`src/rtl/mem_port_arbiter_if.sv`:
```
//------------------------------------------------------------------------------
// mem_port_arbiter_if
// Bundle of the IF/DP requester handshakes and the unified memory port.
// Revision: 1.0
//------------------------------------------------------------------------------
`default_nettype none

interface mem_port_arbiter_if;
  // Instruction fetch port (read-only)
  logic        if_req;
  logic [31:0] if_addr;
  logic        if_ack;
  logic [31:0] if_rdata;
  // Load/store data port
  logic        dp_req;
  logic        dp_we;
  logic [31:0] dp_addr;
  logic [31:0] dp_wdata;
  logic        dp_ack;
  logic [31:0] dp_rdata;
  logic        err;
  // Memory side
  logic        mem_rd;
  logic        mem_wr;
  logic [31:0] mem_addr;
  logic [31:0] mem_wdata;
  logic [31:0] mem_rdata;

  // Arbiter view
  modport slave (
    input  if_req, if_addr, dp_req, dp_we, dp_addr, dp_wdata, mem_rdata,
    output if_ack, if_rdata, dp_ack, dp_rdata, err,
           mem_rd, mem_wr, mem_addr, mem_wdata
  );

  // Requester / memory-model view
  modport master (
    output if_req, if_addr, dp_req, dp_we, dp_addr, dp_wdata, mem_rdata,
    input  if_ack, if_rdata, dp_ack, dp_rdata, err,
           mem_rd, mem_wr, mem_addr, mem_wdata
  );
endinterface

`default_nettype wire

```
`src/rtl/mem_port_arbiter.sv`:
```
//------------------------------------------------------------------------------
// mem_port_arbiter
// Round-robin sharing of the unified big-endian memory between instruction
// fetch and the load/store port, with fixed-length access windows and
// rejection of misaligned or out-of-range word accesses.
// Revision: 1.0
//------------------------------------------------------------------------------
`default_nettype none

module mem_port_arbiter #(
  parameter int unsigned MEM_BYTES     = 128,
  parameter int unsigned ACCESS_CYCLES = 2
) (
  input  logic               clk,
  input  logic               rst_n,
  mem_port_arbiter_if.slave  bus
);

  typedef enum logic [1:0] {
    IDLE   = 2'd0,
    ACCESS = 2'd1,
    RESP   = 2'd2
  } state_t;

  // Highest byte address at which a full word still fits in memory
  localparam logic [31:0] LAST_WORD = 32'(MEM_BYTES - 4);
  localparam logic [3:0]  CNT_INIT  = 4'(ACCESS_CYCLES - 1);

  state_t      state_q, state_d;
  logic        prio_dp_q, prio_dp_d;     // 1: DP wins the next tie
  logic        port_dp_q, port_dp_d;     // granted port, 1 = DP
  logic        we_q, we_d;
  logic        err_q, err_d;
  logic [3:0]  cnt_q, cnt_d;
  logic [31:0] mem_addr_q, mem_addr_d;
  logic [31:0] mem_wdata_q, mem_wdata_d;
  logic [31:0] if_rdata_q, if_rdata_d;
  logic [31:0] dp_rdata_q, dp_rdata_d;

  logic        w_gnt_dp;
  logic        w_gnt_if;
  logic [31:0] w_req_addr;
  logic        w_req_we;
  logic        w_req_bad;

  // Grant selection and legality check of the request that would be granted
  assign w_gnt_dp   = bus.dp_req & (~bus.if_req | prio_dp_q);
  assign w_gnt_if   = bus.if_req & ~w_gnt_dp;
  assign w_req_addr = w_gnt_dp ? bus.dp_addr : bus.if_addr;
  assign w_req_we   = w_gnt_dp & bus.dp_we;
  assign w_req_bad  = (w_req_addr[1:0] != 2'b00) || (w_req_addr > LAST_WORD);

  // State and datapath registers; reset abandons any access in flight
  always_ff @(posedge clk or negedge rst_n) begin
    if (!rst_n) begin
      state_q     <= IDLE;
      prio_dp_q   <= 1'b1;
      port_dp_q   <= 1'b0;
      we_q        <= 1'b0;
      err_q       <= 1'b0;
      cnt_q       <= 4'd0;
      mem_addr_q  <= 32'd0;
      mem_wdata_q <= 32'd0;
      if_rdata_q  <= 32'd0;
      dp_rdata_q  <= 32'd0;
    end else begin
      state_q     <= state_d;
      prio_dp_q   <= prio_dp_d;
      port_dp_q   <= port_dp_d;
      we_q        <= we_d;
      err_q       <= err_d;
      cnt_q       <= cnt_d;
      mem_addr_q  <= mem_addr_d;
      mem_wdata_q <= mem_wdata_d;
      if_rdata_q  <= if_rdata_d;
      dp_rdata_q  <= dp_rdata_d;
    end
  end

  // Next-state logic: grant in IDLE, count the access window, respond once
  always_comb begin
    state_d     = state_q;
    prio_dp_d   = prio_dp_q;
    port_dp_d   = port_dp_q;
    we_d        = we_q;
    err_d       = err_q;
    cnt_d       = cnt_q;
    mem_addr_d  = mem_addr_q;
    mem_wdata_d = mem_wdata_q;
    if_rdata_d  = if_rdata_q;
    dp_rdata_d  = dp_rdata_q;

    case (state_q)
      IDLE: begin
        if (w_gnt_dp || w_gnt_if) begin
          port_dp_d = w_gnt_dp;
          prio_dp_d = w_gnt_if;          // loser of this grant wins next tie
          we_d      = w_req_we;
          err_d     = w_req_bad;
          if (w_req_bad) begin
            // Rejected requests never drive the memory address or strobes
            state_d = RESP;
          end else begin
            state_d    = ACCESS;
            cnt_d      = CNT_INIT;
            mem_addr_d = w_req_addr;
            if (w_gnt_dp) begin
              mem_wdata_d = bus.dp_wdata;
            end
          end
        end
      end
      ACCESS: begin
        if (cnt_q == 4'd0) begin
          if (!we_q) begin
            if (port_dp_q) begin
              dp_rdata_d = bus.mem_rdata;
            end else begin
              if_rdata_d = bus.mem_rdata;
            end
          end
          state_d = RESP;
        end else begin
          cnt_d = cnt_q - 4'd1;
        end
      end
      RESP: begin
        state_d = IDLE;
      end
      default: begin
        state_d = IDLE;
      end
    endcase
  end

  assign bus.mem_rd    = (state_q == ACCESS) & ~we_q;
  assign bus.mem_wr    = (state_q == ACCESS) &  we_q;
  assign bus.mem_addr  = mem_addr_q;
  assign bus.mem_wdata = mem_wdata_q;
  assign bus.if_ack    = (state_q == RESP) & ~port_dp_q;
  assign bus.dp_ack    = (state_q == RESP) &  port_dp_q;
  assign bus.err       = (state_q == RESP) &  err_q;
  assign bus.if_rdata  = if_rdata_q;
  assign bus.dp_rdata  = dp_rdata_q;

endmodule

`default_nettype wire

```
`src/flat_wrapper.sv`:
```
// flat-port wrapper written by rule: the top's interface ports become plain ports
module mem_port_arbiter_flat 
#(
  parameter int unsigned MEM_BYTES     = 128,
  parameter int unsigned ACCESS_CYCLES = 2
)
  (clk, rst_n, bus_if_req, bus_if_addr, bus_dp_req, bus_dp_we, bus_dp_addr, bus_dp_wdata, bus_mem_rdata, bus_if_ack, bus_if_rdata, bus_dp_ack, bus_dp_rdata, bus_err, bus_mem_rd, bus_mem_wr, bus_mem_addr, bus_mem_wdata);
  mem_port_arbiter_if bus_i ();
  input  logic clk;
  input  logic rst_n;
  input wire logic [$bits(bus_i.if_req)-1:0] bus_if_req;
  input wire logic [$bits(bus_i.if_addr)-1:0] bus_if_addr;
  input wire logic [$bits(bus_i.dp_req)-1:0] bus_dp_req;
  input wire logic [$bits(bus_i.dp_we)-1:0] bus_dp_we;
  input wire logic [$bits(bus_i.dp_addr)-1:0] bus_dp_addr;
  input wire logic [$bits(bus_i.dp_wdata)-1:0] bus_dp_wdata;
  input wire logic [$bits(bus_i.mem_rdata)-1:0] bus_mem_rdata;
  output wire logic [$bits(bus_i.if_ack)-1:0] bus_if_ack;
  output wire logic [$bits(bus_i.if_rdata)-1:0] bus_if_rdata;
  output wire logic [$bits(bus_i.dp_ack)-1:0] bus_dp_ack;
  output wire logic [$bits(bus_i.dp_rdata)-1:0] bus_dp_rdata;
  output wire logic [$bits(bus_i.err)-1:0] bus_err;
  output wire logic [$bits(bus_i.mem_rd)-1:0] bus_mem_rd;
  output wire logic [$bits(bus_i.mem_wr)-1:0] bus_mem_wr;
  output wire logic [$bits(bus_i.mem_addr)-1:0] bus_mem_addr;
  output wire logic [$bits(bus_i.mem_wdata)-1:0] bus_mem_wdata;
  assign bus_i.if_req = bus_if_req;
  assign bus_i.if_addr = bus_if_addr;
  assign bus_i.dp_req = bus_dp_req;
  assign bus_i.dp_we = bus_dp_we;
  assign bus_i.dp_addr = bus_dp_addr;
  assign bus_i.dp_wdata = bus_dp_wdata;
  assign bus_i.mem_rdata = bus_mem_rdata;
  assign bus_if_ack = bus_i.if_ack;
  assign bus_if_rdata = bus_i.if_rdata;
  assign bus_dp_ack = bus_i.dp_ack;
  assign bus_dp_rdata = bus_i.dp_rdata;
  assign bus_err = bus_i.err;
  assign bus_mem_rd = bus_i.mem_rd;
  assign bus_mem_wr = bus_i.mem_wr;
  assign bus_mem_addr = bus_i.mem_addr;
  assign bus_mem_wdata = bus_i.mem_wdata;
  mem_port_arbiter #(.MEM_BYTES(MEM_BYTES), .ACCESS_CYCLES(ACCESS_CYCLES)) u_core (.clk(clk), .rst_n(rst_n), .bus(bus_i));
endmodule
```
`config.mk`:
```
export PLATFORM = ihp-sg13g2
export DESIGN_NAME = mem_port_arbiter_flat
export DESIGN_NICKNAME = d
export VERILOG_FILES = /design/src/rtl/mem_port_arbiter_if.sv /design/src/rtl/mem_port_arbiter.sv /design/src/flat_wrapper.sv
export SDC_FILE = /design/constraint.sdc
export NUM_CORES = 1
export LEC_CHECK = 0
export BUFFER_PORTS_ARGS = -buffer_cell sg13g2_buf_2
export CORE_ASPECT_RATIO = 1.75
export CORE_MARGIN = 22
export CORE_UTILIZATION = 52
export DETAILED_ROUTE_END_ITERATION = 10
export GPL_ROUTABILITY_DRIVEN = 0
export PLACE_DENSITY = 0.95
export SYNTH_ARGS = -nofsm -noshare
export SYNTH_HDL_FRONTEND = slang
export SYNTH_SLANG_ARGS = --single-unit
export TNS_END_PERCENT = 30
```
`constraint.sdc`:
```
create_clock -name clk -period 3.36 [get_ports clk]
set_input_delay 0.168 -clock clk [delete_from_list [all_inputs] [get_ports clk]]
set_output_delay 0.168 -clock clk [all_outputs]
set_load 0.1 [all_outputs]
```
## Word level (Yosys, flattened, before mapping)

Index checks and enable logic that the tools add are counted.

- Flip-flop bits (word level): 138
- Bits of input ports: 133
- Output and inout port bits: 133
- Logic and storage cells: 54

- Add/sub/neg operators: 1
- Magnitude comparators: 1
- Equality and inequality tests: 6
- Mux-type cells: 9
- Bitwise operators: 14
- Reduce and logical (&&, ||, !) cells: 13

Operators with widths:

| operator | number |
|---|---|
| 32-bit by 7-bit > comparator with 1-bit output (second input constant) | 1 |
| 32-bit two-way mux | 1 |
| 4-bit AND reduction | 4 |
| 4-bit two-way mux | 3 |
| 1-bit bitwise AND | 8 |
| 4-bit case mux with 2 select lines | 1 |
| 2-bit two-way mux | 3 |
| 1-bit NOT | 5 |
| 4-bit logical NOT | 1 |
| 2-bit by 1-bit != test with 1-bit output (second input constant) | 2 |
| 2-bit != test (second input constant) | 2 |
| 2-bit case mux with 2 select lines | 1 |
| 2-bit AND reduction | 2 |
| 2-bit nonzero test | 2 |
| 4-bit by 1-bit subtractor with 4-bit output (second input constant) | 1 |
| 3-bit AND reduction | 1 |
| 2-bit by 1-bit equality test with 1-bit output (second input constant) | 1 |
| 2-bit equality test (second input constant) | 1 |
| 2-bit logical NOT | 1 |
| 1-bit logical OR | 2 |
| 1-bit bitwise OR | 1 |

## Longest topological paths before layout

Gate-level depths: netlist of run 1.

- Depth in word-level cells: 9
- Mapped depth: 8
- Gate-level depth less buffers: 5

## Least setup slack after synthesis of run 1

OpenSTA, ideal clock, no wires.

- Kind: input to register
- Start point: input bus_dp_addr[12]
- End point: register u_core.mem_wdata_q[10] (netlist: u_core.bus.mem_wdata[10])
- Library setup time: 126 ps
- Arrival time: 1086 ps
- Data required time: 3234 ps
- Setup slack: 2148 ps
- Stages: 7
- Path buffers: 2
- Path through: nor4_1 > nand4_1 > nor3_1 > and2_1 > buf_2 > buf_2 > mux2_1

- Longest elaborated chain between the ends: 5

Ends and longest elaborated chain:

| item | RTL line | RTL |
|---|---|---|
| start, declared | flat_wrapper.sv:15 | `input wire logic [$bits(bus_i.dp_addr)-1:0] bus_dp_addr;` |
| 32-bit two-way mux | mem_port_arbiter.sv:49 | `assign w_req_addr = w_gnt_dp ? bus.dp_addr : bus.if_addr;` |
| 32-bit by 7-bit > comparator with 1-bit output | mem_port_arbiter.sv:51 | `assign w_req_bad = (w_req_addr[1:0] != 2'b00) \|\| (w_req_addr > LAST_WORD);` |
| 1-bit logical OR | mem_port_arbiter.sv:51 |  |
| 1-bit NOT (no source line) | n/a |  |
| 4-bit AND reduction (no source line) | n/a |  |
| end signal, assigned | mem_port_arbiter.sv:74 | `mem_wdata_q <= mem_wdata_d;` |
| end, declared | mem_port_arbiter.sv:36 | `logic [31:0] mem_wdata_q, mem_wdata_d;` |

No other way between the ends.
A chain may end at the register's enable or synchronous reset.

## Worst setup path in the final report of run 1

- Start point: register u_core.state_q[0]
- End point: register u_core.if_rdata_q[5] (netlist: u_core.bus.if_rdata[5])

- Longest elaborated chain between the ends: 2

Ends and longest elaborated chain:

| item | RTL line | RTL |
|---|---|---|
| start, declared | mem_port_arbiter.sv:29 | `state_t state_q, state_d;` |
| start signal, assigned | mem_port_arbiter.sv:67 | `state_q <= state_d;` |
| 2-bit by 1-bit equality test with 1-bit output | mem_port_arbiter.sv:93 | `case (state_q)` |
| 4-bit AND reduction (no source line) | n/a |  |
| end signal, assigned | mem_port_arbiter.sv:75 | `if_rdata_q <= if_rdata_d;` |
| end, declared | mem_port_arbiter.sv:37 | `logic [31:0] if_rdata_q, if_rdata_d;` |

No other way between the ends.

==> impl_metrics.yaml, run 1 <==
critical_path:
  critPathLaunch: "u_core.state_q[0]$_DFFE_PN0P_"
  worstSetupEndpointType: "register"
  critPathArrivalTime_ns: 2.23
  r2r-end: "u_core.bus.if_rdata[5]$_DFFE_PN0P_"
  r2r_setup_slack_ns: 1.36
  worstReg2RegStart: "u_core.state_q[0]$_DFFE_PN0P_"
  endpoint: "u_core.bus.if_rdata[5]$_DFFE_PN0P_"
  critPathKind: "register to register"
  r2r_cells: 7
  cp-start-kind: "register"
  cp.required_ns: 3.59
  cp_max_fo: 8
floorplan:
  initial_core_util_pct: 52.42
  num_io_pins: 266
  core_area_mm2: 0.01890
  die-area_mm2: 0.03361
  die_h_um: 226.6
  row_count: 48
  die_width_um: 148.3
  taps: 0
sta:
  rsz0062_at_grt: "false"
  finalMaxSlewViolations: 0
  worstMarginPinSlew_ns: 0.3851
  tns_ns: 0
  finalCriticalPeriod_ns: 1.998
  relSlewSlack_pct: 84.64
  hold_viol: 0
  period_share_pct: 59.45
  fmax_mhz: 500.6
  skew_ns: 0.008064
  drv_fanout: 1
  setup_viol: 0
  holdWs_ns: 0.01622
final_layout:
  n_fill_cell: 606
  fin_cells: 764
  fin_area_mm2: 0.01485
  insertedDiodeCount: 0
  nNetsFinal: 889
  area_growth_syn_to_layout_pct: 49.89
  drive_above_1_share_pct: 42.02
logic_synthesis:
  synth_cell_types: 24
  synth_xor_area_share_pct: 0
  yosys.area_share.simple_pct: 8.352
  synth_compound_area_share_pct: 1.666
  synth_top_area_share_pct: 68.24
  syn-cell-area_mm2: 0.009907
  yosys.area.top_type: "dfrbpq_1"
  yosysWarningCount: 1
  muxShareOfSynthArea_pct: 19.60
  synth_comb_area_leader: "multiplexers"
  avgSynthCellArea_um2: 27.29
  synth-seq-cells: 138
  synth_cells: 363
  ys_seq_area_share_pct: 68.24
  syn-num-nets: 496
  yosys-top-cells-area: "dfrbpq_1 (68%), mux2_1 (20%), and2_1 (3.1%)"
placement:
  io_buffers: 265
  post-place-cells: 650
  dpl_cell_area_mm2: 0.01239
  dp.final_hpwl_um: 20620
routing:
  routed-via-count: 4793
  drc: 0
  postRouteAntennaNets: 0
  wl_um: 30430
  routed_via_density: 6.274
  wl_per_cell_um: 39.83
  drtIter0Drc: 298
  dr.pass1.iters: 4
power:
  p_total_mw: 7.373
  ir_drop_uv: 12330
  leakage_nw: 421.5
  p_per_area_mw_per_mm2: 496.5
outcome:
  violations: "fanout limit"
  status: "finished, violations left"
global_routing:
  grt_max_degree: 17
  grt_pass1_vias: 4847
  grt_usage_pct: 11.88
  grt_pass1_wl_um: 42090
  grt_overflow_total: 0
  antenna_found_initial: 0
hold_path:
  worstHoldPathType: "primary input to register"
clock_tree:
  clock-sinks: 138
  path_clk_slew_ns: 0.03
  worstSkewPairLatency_ns: 0.36
  clockBufferDepth: 3
  h-tree-depth: 5
  cts_root_buffer: "buf_8"
  numCtsBuffers: 49
  cts_tree: "done"
flow_run:
  cap_violations: 0
==> kinds of logic after synthesis <==
group           after synthesis
compound gates               16
buf+inv                      19
flops                       138
mux                         107
simple gates                 83
==> layout make-up <==
type / count / area [um^2] / area share [%]
inverters: 3 / 16.33 / 0.1100
flip-flops and latches: 138 / 6760 / 45.53
clock inverters: 10 / 54.43 / 0.3666
multi-input cells: 206 / 2934 / 19.76
clock buffers: 49 / 1504 / 10.13
repair buffers: 358 / 3580 / 24.11
==> layer usage <==
metal,vias up,GRT usage (%),wire length (um)
Metal1,2200,-,-
Metal2,2375,32.48,16470
Metal3,216,16.53,12430
Metal4,2,0.4530,1520
Metal5,-,0,13
==> synthesized netlist by cell type, drive strengths merged <==
cell,number
or3,1
nand2b,3
buf,16
and2,34
nand4,2
nor2b,7
inv,3
nor3,5
mux2,107
a22oi,1
or4,1
dfrbpq,138
a21o,5
o21ai,7
nor2,5
a21oi,3
nand3,4
nand2,7
nor4,14
==> state kept, by name, indices dropped and copies added (netlist names) <==
signal,flops
u_core.err_q,1
u_core.we_q,1
u_core.state_q,2
u_core.bus.mem_addr,32
u_core.port_dp_q,1
u_core.bus.dp_rdata,32
u_core.bus.if_rdata,32
u_core.bus.mem_wdata,32
u_core.cnt_q,4
u_core.prio_dp_q,1
==> layout by cell type, fill, tap and decap left out <==
master	n
nor4_2	5
a22oi_1	1
mux2_1	107
or3_1	1
and2_1	34
nand2b_1	3
buf_8	33
nor2_1	5
nor2b_1	6
nand4_1	2
dfrbpq_1	138
dlygate4sd3_1	55
buf_16	16
o21ai_1	7
a21o_1	5
nand3_1	4
buf_1	37
or4_1	1
nor3_1	5
nor2b_2	1
nor4_1	9
nand2_1	7
buf_2	266
inv_1	13
a21oi_1	3
==> report_power, final <==
group | internal (mW) | switching (mW)
combinational | 0.571 | 1.77
clock | 1.42 | 0.639
sequential | 2.79 | 0.184
==> worst min path at each step <==
stage | startpoint | to | slack (ns) | cells after the start
2_1_floorplan | rst_n | u_core.bus.dp_rdata[0]$_DFFE_PN0P_ | 0.27 | 0
3_3_place_gp | u_core.bus.mem_addr[29]$_DFFE_PN0P_ | u_core.bus.mem_addr[29]$_DFFE_PN0P_ | 0.26 | 1
3_5_place_dp | u_core.bus.mem_addr[14]$_DFFE_PN0P_ | u_core.bus.mem_addr[14]$_DFFE_PN0P_ | 0.26 | 1
4_1_cts | bus_mem_rdata[12] | u_core.bus.if_rdata[12]$_DFFE_PN0P_ | 0.0003 | 2
5_1_grt | bus_mem_rdata[14] | u_core.bus.if_rdata[14]$_DFFE_PN0P_ | 0.0004 | 2
6_report | bus_dp_wdata[19] | u_core.bus.mem_wdata[19]$_DFFE_PN0P_ | 0.02 | 2
==> through the flow <==
step                setup WS, ns  util, %
global route               1.212    78.57
finish                     1.362    78.57
floorplan                  2.148        -
global placement           1.579    65.57
CTS                        1.443    78.31
detailed placement         1.464    65.57
==> timing repair <==
item / in CTS / in global routing
endpoints found under the hold margin: 59 / 3
endpoints found under the setup margin: 0 / 0
hold buffers: 52 / 3
setup buffers: 0 / 0
resized for setup: 0 / 0
==> critical path: stages (launching register included) <==
cell and delay, ns:
dfrbpq_1 0.25, nor2b_2 0.19, nand2_1 0.17, nor4_2 0.14, nor2b_1 0.33, buf_1 0.29, buf_1 0.27, mux2_1 0.24
No activity file was read; power rests on OpenSTA's default activity.
==> run 2: changes to the inputs <==
- CORE_UTILIZATION: 52 -> 43
- PLACE_DENSITY: 0.95 -> 0.85
- clock period: 3.36 -> 1.7 ns (I/O delays scaled with it)
==> run 2 against run 1 <==
The run still ends with fanout limit unresolved. Flip-flop and latch count is the same. First-iteration DRC count decreased by 16%. Die area increased by 16%. Sequential power grew 96%. Combinational power increased by 99%. Fmax increased by 31%. Critical endpoint is now u_core.bus.mem_wdata[17]$_DFFE_PN0P_. Critical path depth unchanged. Clock skew decreased by 0.0035 ns. Critical path type unchanged. Clock power is 94% higher. Total power increased by 96%.
==> impl_metrics.yaml, run 2 (synthesis gave the netlist of run 1 again) <==
global_routing:
  antenna_found_initial: 0
  grt_overflow_total: 0
  grt_pass1_wl_um: 41370
  grt_max_degree: 17
  grt_pass1_vias: 4981
  grt_usage_pct: 9.876
sta:
  period_share_pct: 89.69
  skew_ns: 0.004525
  worstMarginPinSlew_ns: 0.2876
  drv_fanout: 1
  holdWs_ns: 0.03909
  hold_viol: 0
  fmax_mhz: 655.8
  finalMaxSlewViolations: 0
  worst_slack_ns: 0.1752
  setup_viol: 0
  finalCriticalPeriod_ns: 1.525
  rsz0062_at_grt: "false"
  relSlewSlack_pct: 88.53
  tns_ns: 0
critical_path:
  critPathLaunch: "u_core.prio_dp_q$_DFFE_PN1P_"
  cpPeakStageDelay_ns: 0.23
  cp.required_ns: 1.94
  cp_max_fo: 8
  worst_path_max_delay_cell: "and2_1"
  critPathArrivalTime_ns: 1.76
  critPathKind: "register to register"
  crit_top_cell: "and2_1"
  worstReg2RegStart: "u_core.prio_dp_q$_DFFE_PN1P_"
  worst-path-buf-inv: 2
  r2r_cells: 7
  critPathTopFamily: "simple AND/OR/NAND/NOR gates"
  worstSetupEndpointType: "register"
  cp_cell_sequence: "nand2_1 -> and2_1 -> and2_1 -> and2_2 -> buf_2 -> buf_1 -> mux2_1"
  worst-path-stages: 7
  cp-start-kind: "register"
outcome:
  status: "finished, violations left"
  violations: "fanout limit"
routing:
  drc: 0
  wl_um: 28790
  wl_metal3_um: 11810
  wl_per_cell_um: 36.36
  routed_via_density: 5.744
  postRouteAntennaNets: 0
  wl_metal2_um: 15590
  routed-via-count: 4549
  dr.pass1.iters: 4
  drtIter0Drc: 251
  wl_metal4_um: 1387
clock_tree:
  cts_tree: "done"
  numCtsBuffers: 49
  path_clk_slew_ns: 0.02
  worstSkewPairLatency_ns: 0.36
  clockBufferDepth: 3
  cts_setup_buffers: 0
  clock-sinks: 138
  cts_root_buffer: "buf_8"
  h-tree-depth: 5
floorplan:
  taps: 0
  die_width_um: 158.7
  row_count: 52
  die-area_mm2: 0.03886
  core_area_mm2: 0.02246
  initial_core_util_pct: 44.12
  die_h_um: 244.8
  num_io_pins: 266
hold_path:
  hold_depth: 3
  worstHoldPathType: "primary input to register"
  worstHoldStart: "bus_if_addr[2]"
power:
  clkPwrFrac_pct: 27.6
  intPower_mw: 9.511
  ir_drop_uv: 11000
  seq_power_share_pct: 40.2
  p_switching_mw: 4.971
  p_per_area_mw_per_mm2: 946.1
  leakage_nw: 612.8
  p_total_mw: 14.48
  p_comb_share_pct: 32.2
  power.switching_fraction_pct: 34.32
final_layout:
  mostFrequentLayoutCell: "buf_2"
  final_cell_mix: "buf_2 (273), dfrbpq_1 (138), mux2_1 (107)"
  insertedDiodeCount: 0
  area_growth_syn_to_layout_pct: 54.52
  nNetsFinal: 917
  post-route-util_pct: 68.17
  fin_cells: 792
  drive_above_1_share_pct: 42.42
  fin_area_mm2: 0.01531
placement:
  post-place-cells: 658
  dpl_cell_area_mm2: 0.01252
  dp.final_hpwl_um: 20970
  place_ws_ns: 0.03905
  io_buffers: 265
flow_run:
  cap_violations: 0
run 2: power by group through the flow:
stage | combinational (mW) | sequential (mW) | clock [mW]
after floorplan | 0.897 | 8.37 | 0
after global placement | 4.46 | 5.81 | 0
after detailed placement | 4.51 | 5.85 | 0
after CTS | 4.65 | 5.82 | 4.00
after global routing | 4.81 | 5.88 | 4.20
final | 4.66 | 5.82 | 4.00
run 2: final cells by class:
| class | count | area [um^2] |
|---|---|---|
| Inverter | 3 | 16.33 |
| Fill cell | 906 | 7147 |
| Sequential cell | 138 | 6760 |
| Timing Repair Buffer | 386 | 4037 |
| Clock buffer | 49 | 1504 |
| Multi-Input combinational cell | 206 | 2936 |
| Clock inverter | 10 | 54.43 |
run 2: tightest hold or removal path: stages:
cell	delay (ns)
buf_2	0.05
mux2_1	0.09
mux2_1	0.10
run 2: path summary, 6_finish.rpt:
check | end | slack (ns)
min in group asynchronous | u_core.bus.mem_addr[19]$_DFFE_PN0P_ | 0.05
worst max-delay path | u_core.bus.mem_wdata[17]$_DFFE_PN0P_ | 0.18
worst min-delay path | u_core.bus.mem_addr[2]$_DFFE_PN0P_ | 0.04
max in group asynchronous | u_core.bus.mem_addr[11]$_DFFE_PN0P_ | 1.09
worst max register to register | u_core.bus.mem_wdata[17]$_DFFE_PN0P_ | 0.18
worst min register to register | u_core.bus.mem_addr[8]$_DFFE_PN0P_ | 0.27
run 2: metal layers:
layer | global-route usage [%] | vias to the layer above | share of wire, %
Metal1 | - | 2249 | -
Metal2 | 26.63 | 2170 | 54
Metal3 | 13.98 | 130 | 41
Metal4 | 0.7312 | 0 | 4.8
Metal5 | 0 | - | 0
run 2: what timing repair did:
item | in CTS | in global routing
gates resized for setup | 0 | 1
hold buffers | 73 | 2
endpoints found under the hold margin | 101 | 1
setup endpoints to repair | 0 | 8
==> run 3: changes to the inputs <==
- REMOVE_ABC_BUFFERS: not set -> 1
- SLEW_MARGIN: not set -> 20
- TNS_END_PERCENT: 30 -> not set
==> run 3 against run 2 <==
The flow still finishes with violations (fanout limit). Final cell count rose by 0.51%. Die area stayed put. Non-clock buffer count rose by 4. Hold slack worse by 0.016 ns. Fmax is 4.0% higher. Core utilization decreased by 0.17 points. Via count rose by 3.3%. Routed wire length about the same. Sequential share of layout area is 0.11 points higher. Flip-flop and latch count is the same. Critical path type unchanged. Highest routed layer unchanged.
==> impl_metrics.yaml, run 3 (synthesis gave the netlist of run 1 again) <==
outcome:
  status: "finished, violations left"
  violations: "fanout limit"
floorplan:
  initial_core_util_pct: 44.12
  core_area_mm2: 0.02246
  die_width_um: 158.7
  die_h_um: 244.8
  num_io_pins: 266
  die-area_mm2: 0.03886
  row_count: 52
  taps: 0
clock_tree:
  cts_tree: "done"
  cts_setup_buffers: 0
  h-tree-depth: 5
  clock-sinks: 138
  path_clk_slew_ns: 0.03
  worstSkewPairLatency_ns: 0.37
  clockBufferDepth: 3
  numCtsBuffers: 49
  cts_root_buffer: "buf_8"
critical_path:
  critPathKind: "register to register"
  worstSetupEndpointType: "register"
  critPathArrivalTime_ns: 1.71
  cp-start-kind: "register"
  cp.required_ns: 1.94
  cp_max_fo: 8
  r2r_cells: 7
final_layout:
  mostFrequentLayoutCell: "buf_2"
  seqCellArea_mm2: 0.006760
  final_cell_mix: "buf_2 (273), dfrbpq_1 (138), mux2_1 (107)"
  fin_area_mm2: 0.01527
  n_fill_cell: 913
  nNetsFinal: 921
  post-route-util_pct: 68.00
  insertedDiodeCount: 0
  drive_above_1_share_pct: 41.33
  area_growth_syn_to_layout_pct: 54.14
  multiInputGateArea_mm2: 0.002938
power:
  seq_power_share_pct: 40.3
  p_total_mw: 14.48
  p_switching_mw: 4.980
  power.switching_fraction_pct: 34.40
  p_comb_share_pct: 32.1
  leakage_nw: 613.5
  ir_drop_uv: 14200
  clkPwrFrac_pct: 27.6
  p_per_area_mw_per_mm2: 948.3
  intPower_mw: 9.499
routing:
  drc: 0
  drtIter0Drc: 280
  dr.pass1.iters: 4
  wl_um: 28820
  wl_metal4_um: 1090
  wl_metal2_um: 16010
  wl_metal3_um: 11720
  routed_via_density: 5.903
  wl_per_cell_um: 36.20
  routed-via-count: 4699
  postRouteAntennaNets: 0
placement:
  dpl_cell_area_mm2: 0.01250
  io_buffers: 265
  dp.final_hpwl_um: 20570
sta:
  relSlewSlack_pct: 90.17
  rsz0062_at_grt: "false"
  period_share_pct: 86.27
  finalMaxSlewViolations: 0
  fmax_mhz: 681.8
  drv_fanout: 1
  finalCriticalPeriod_ns: 1.467
  setup_viol: 0
  skew_ns: 0.01233
  worstMarginPinSlew_ns: 0.2464
  hold_viol: 0
global_routing:
  grt_usage_pct: 9.842
  grt_max_degree: 17
  grt_pass1_wl_um: 41100
  grt_overflow_total: 0
  grt_pass1_vias: 4910
  antenna_found_initial: 0
flow_run:
  cap_violations: 0
hold_path:
  worstHoldPathType: "primary input to register"
  hold_depth: 3
-- run 3: cell types whose count changed in the layout (fill, tap and decap cells not counted) --
cell,before,now
buf_1,31,43
buf_4,6,0
and2_1,33,34
and2_2,1,0
buf_8,34,33
dlygate4sd3_1,75,74
nor2b_1,6,5
nor2b_2,1,2
-- run 3: worst max-delay path, cell delays in order, from the launching register on --
cell and delay (ns):
dfrbpq_1 0.23, nor2b_2 0.18, nand2_1 0.15, nor4_2 0.14, nand2_1 0.10, buf_2 0.14, buf_1 0.21, mux2_1 0.18
-- run 3: what timing repair did --
action                                  in CTS  in global routing
hold buffers                                74                  0
endpoints found under the setup margin       0                 14
gates resized for setup                      0                  1
endpoints found under the hold margin      102                  0
-- run 3: worst paths after layout --
| path | startpoint | endpoint | slack (ns) |
|---|---|---|---|
| max | u_core.state_q[0]$_DFFE_PN0P_ | u_core.bus.dp_rdata[5]$_DFFE_PN0P_ | 0.23 |
| min | bus_dp_addr[2] | u_core.bus.mem_addr[2]$_DFFE_PN0P_ | 0.02 |
| min in group asynchronous | rst_n | u_core.bus.dp_rdata[10]$_DFFE_PN0P_ | 0.35 |
| max reg2reg | u_core.state_q[0]$_DFFE_PN0P_ | u_core.bus.dp_rdata[5]$_DFFE_PN0P_ | 0.23 |
| min reg2reg | u_core.bus.mem_addr[29]$_DFFE_PN0P_ | u_core.bus.mem_addr[29]$_DFFE_PN0P_ | 0.27 |
| max in group asynchronous | rst_n | u_core.bus.if_rdata[28]$_DFFE_PN0P_ | 0.71 |
-- run 3: layout make-up --
cell class                      count  share of cell area [%]
Timing Repair Buffer              390                   26.18
Clock buffer                       49                   9.850
Inverter                            3                  0.1069
Multi-Input combinational cell    206                   19.24
Sequential cell                   138                   44.27
Clock inverter                     10                  0.3565
-- run 3: through the flow --
stage	instances	hold WS [ns]	setup slack, ns	setup TNS, ns
after global placement	663	0.2623	0.1873	0
after global routing	796	0.003619	0.1178	0
after detailed placement	663	0.2636	0.09273	0
after floorplan	347	0.1820	-0.3740	-11.97
after CTS	796	0.002650	0.1042	0
final	796	0.02340	0.2334	0
-- run 3: per-layer routing --
layer	track usage [%]	share of wire [%]	vias to the layer above
Metal1	-	-	2261
Metal3	13.61	41	155
Metal4	0.2997	3.8	0
Metal5	0	0	-
Metal2	27.41	56	2283
-- run 3: power by group through the flow --
stage | registers (mW) | clock network [mW] | logic, mW
finish | 5.84 | 3.99 | 4.65
global route | 5.90 | 4.18 | 4.78
CTS | 5.83 | 4.00 | 4.62
detailed placement | 5.85 | 0 | 4.48
global placement | 5.82 | 0 | 4.42
floorplan | 8.37 | 0 | 0.902
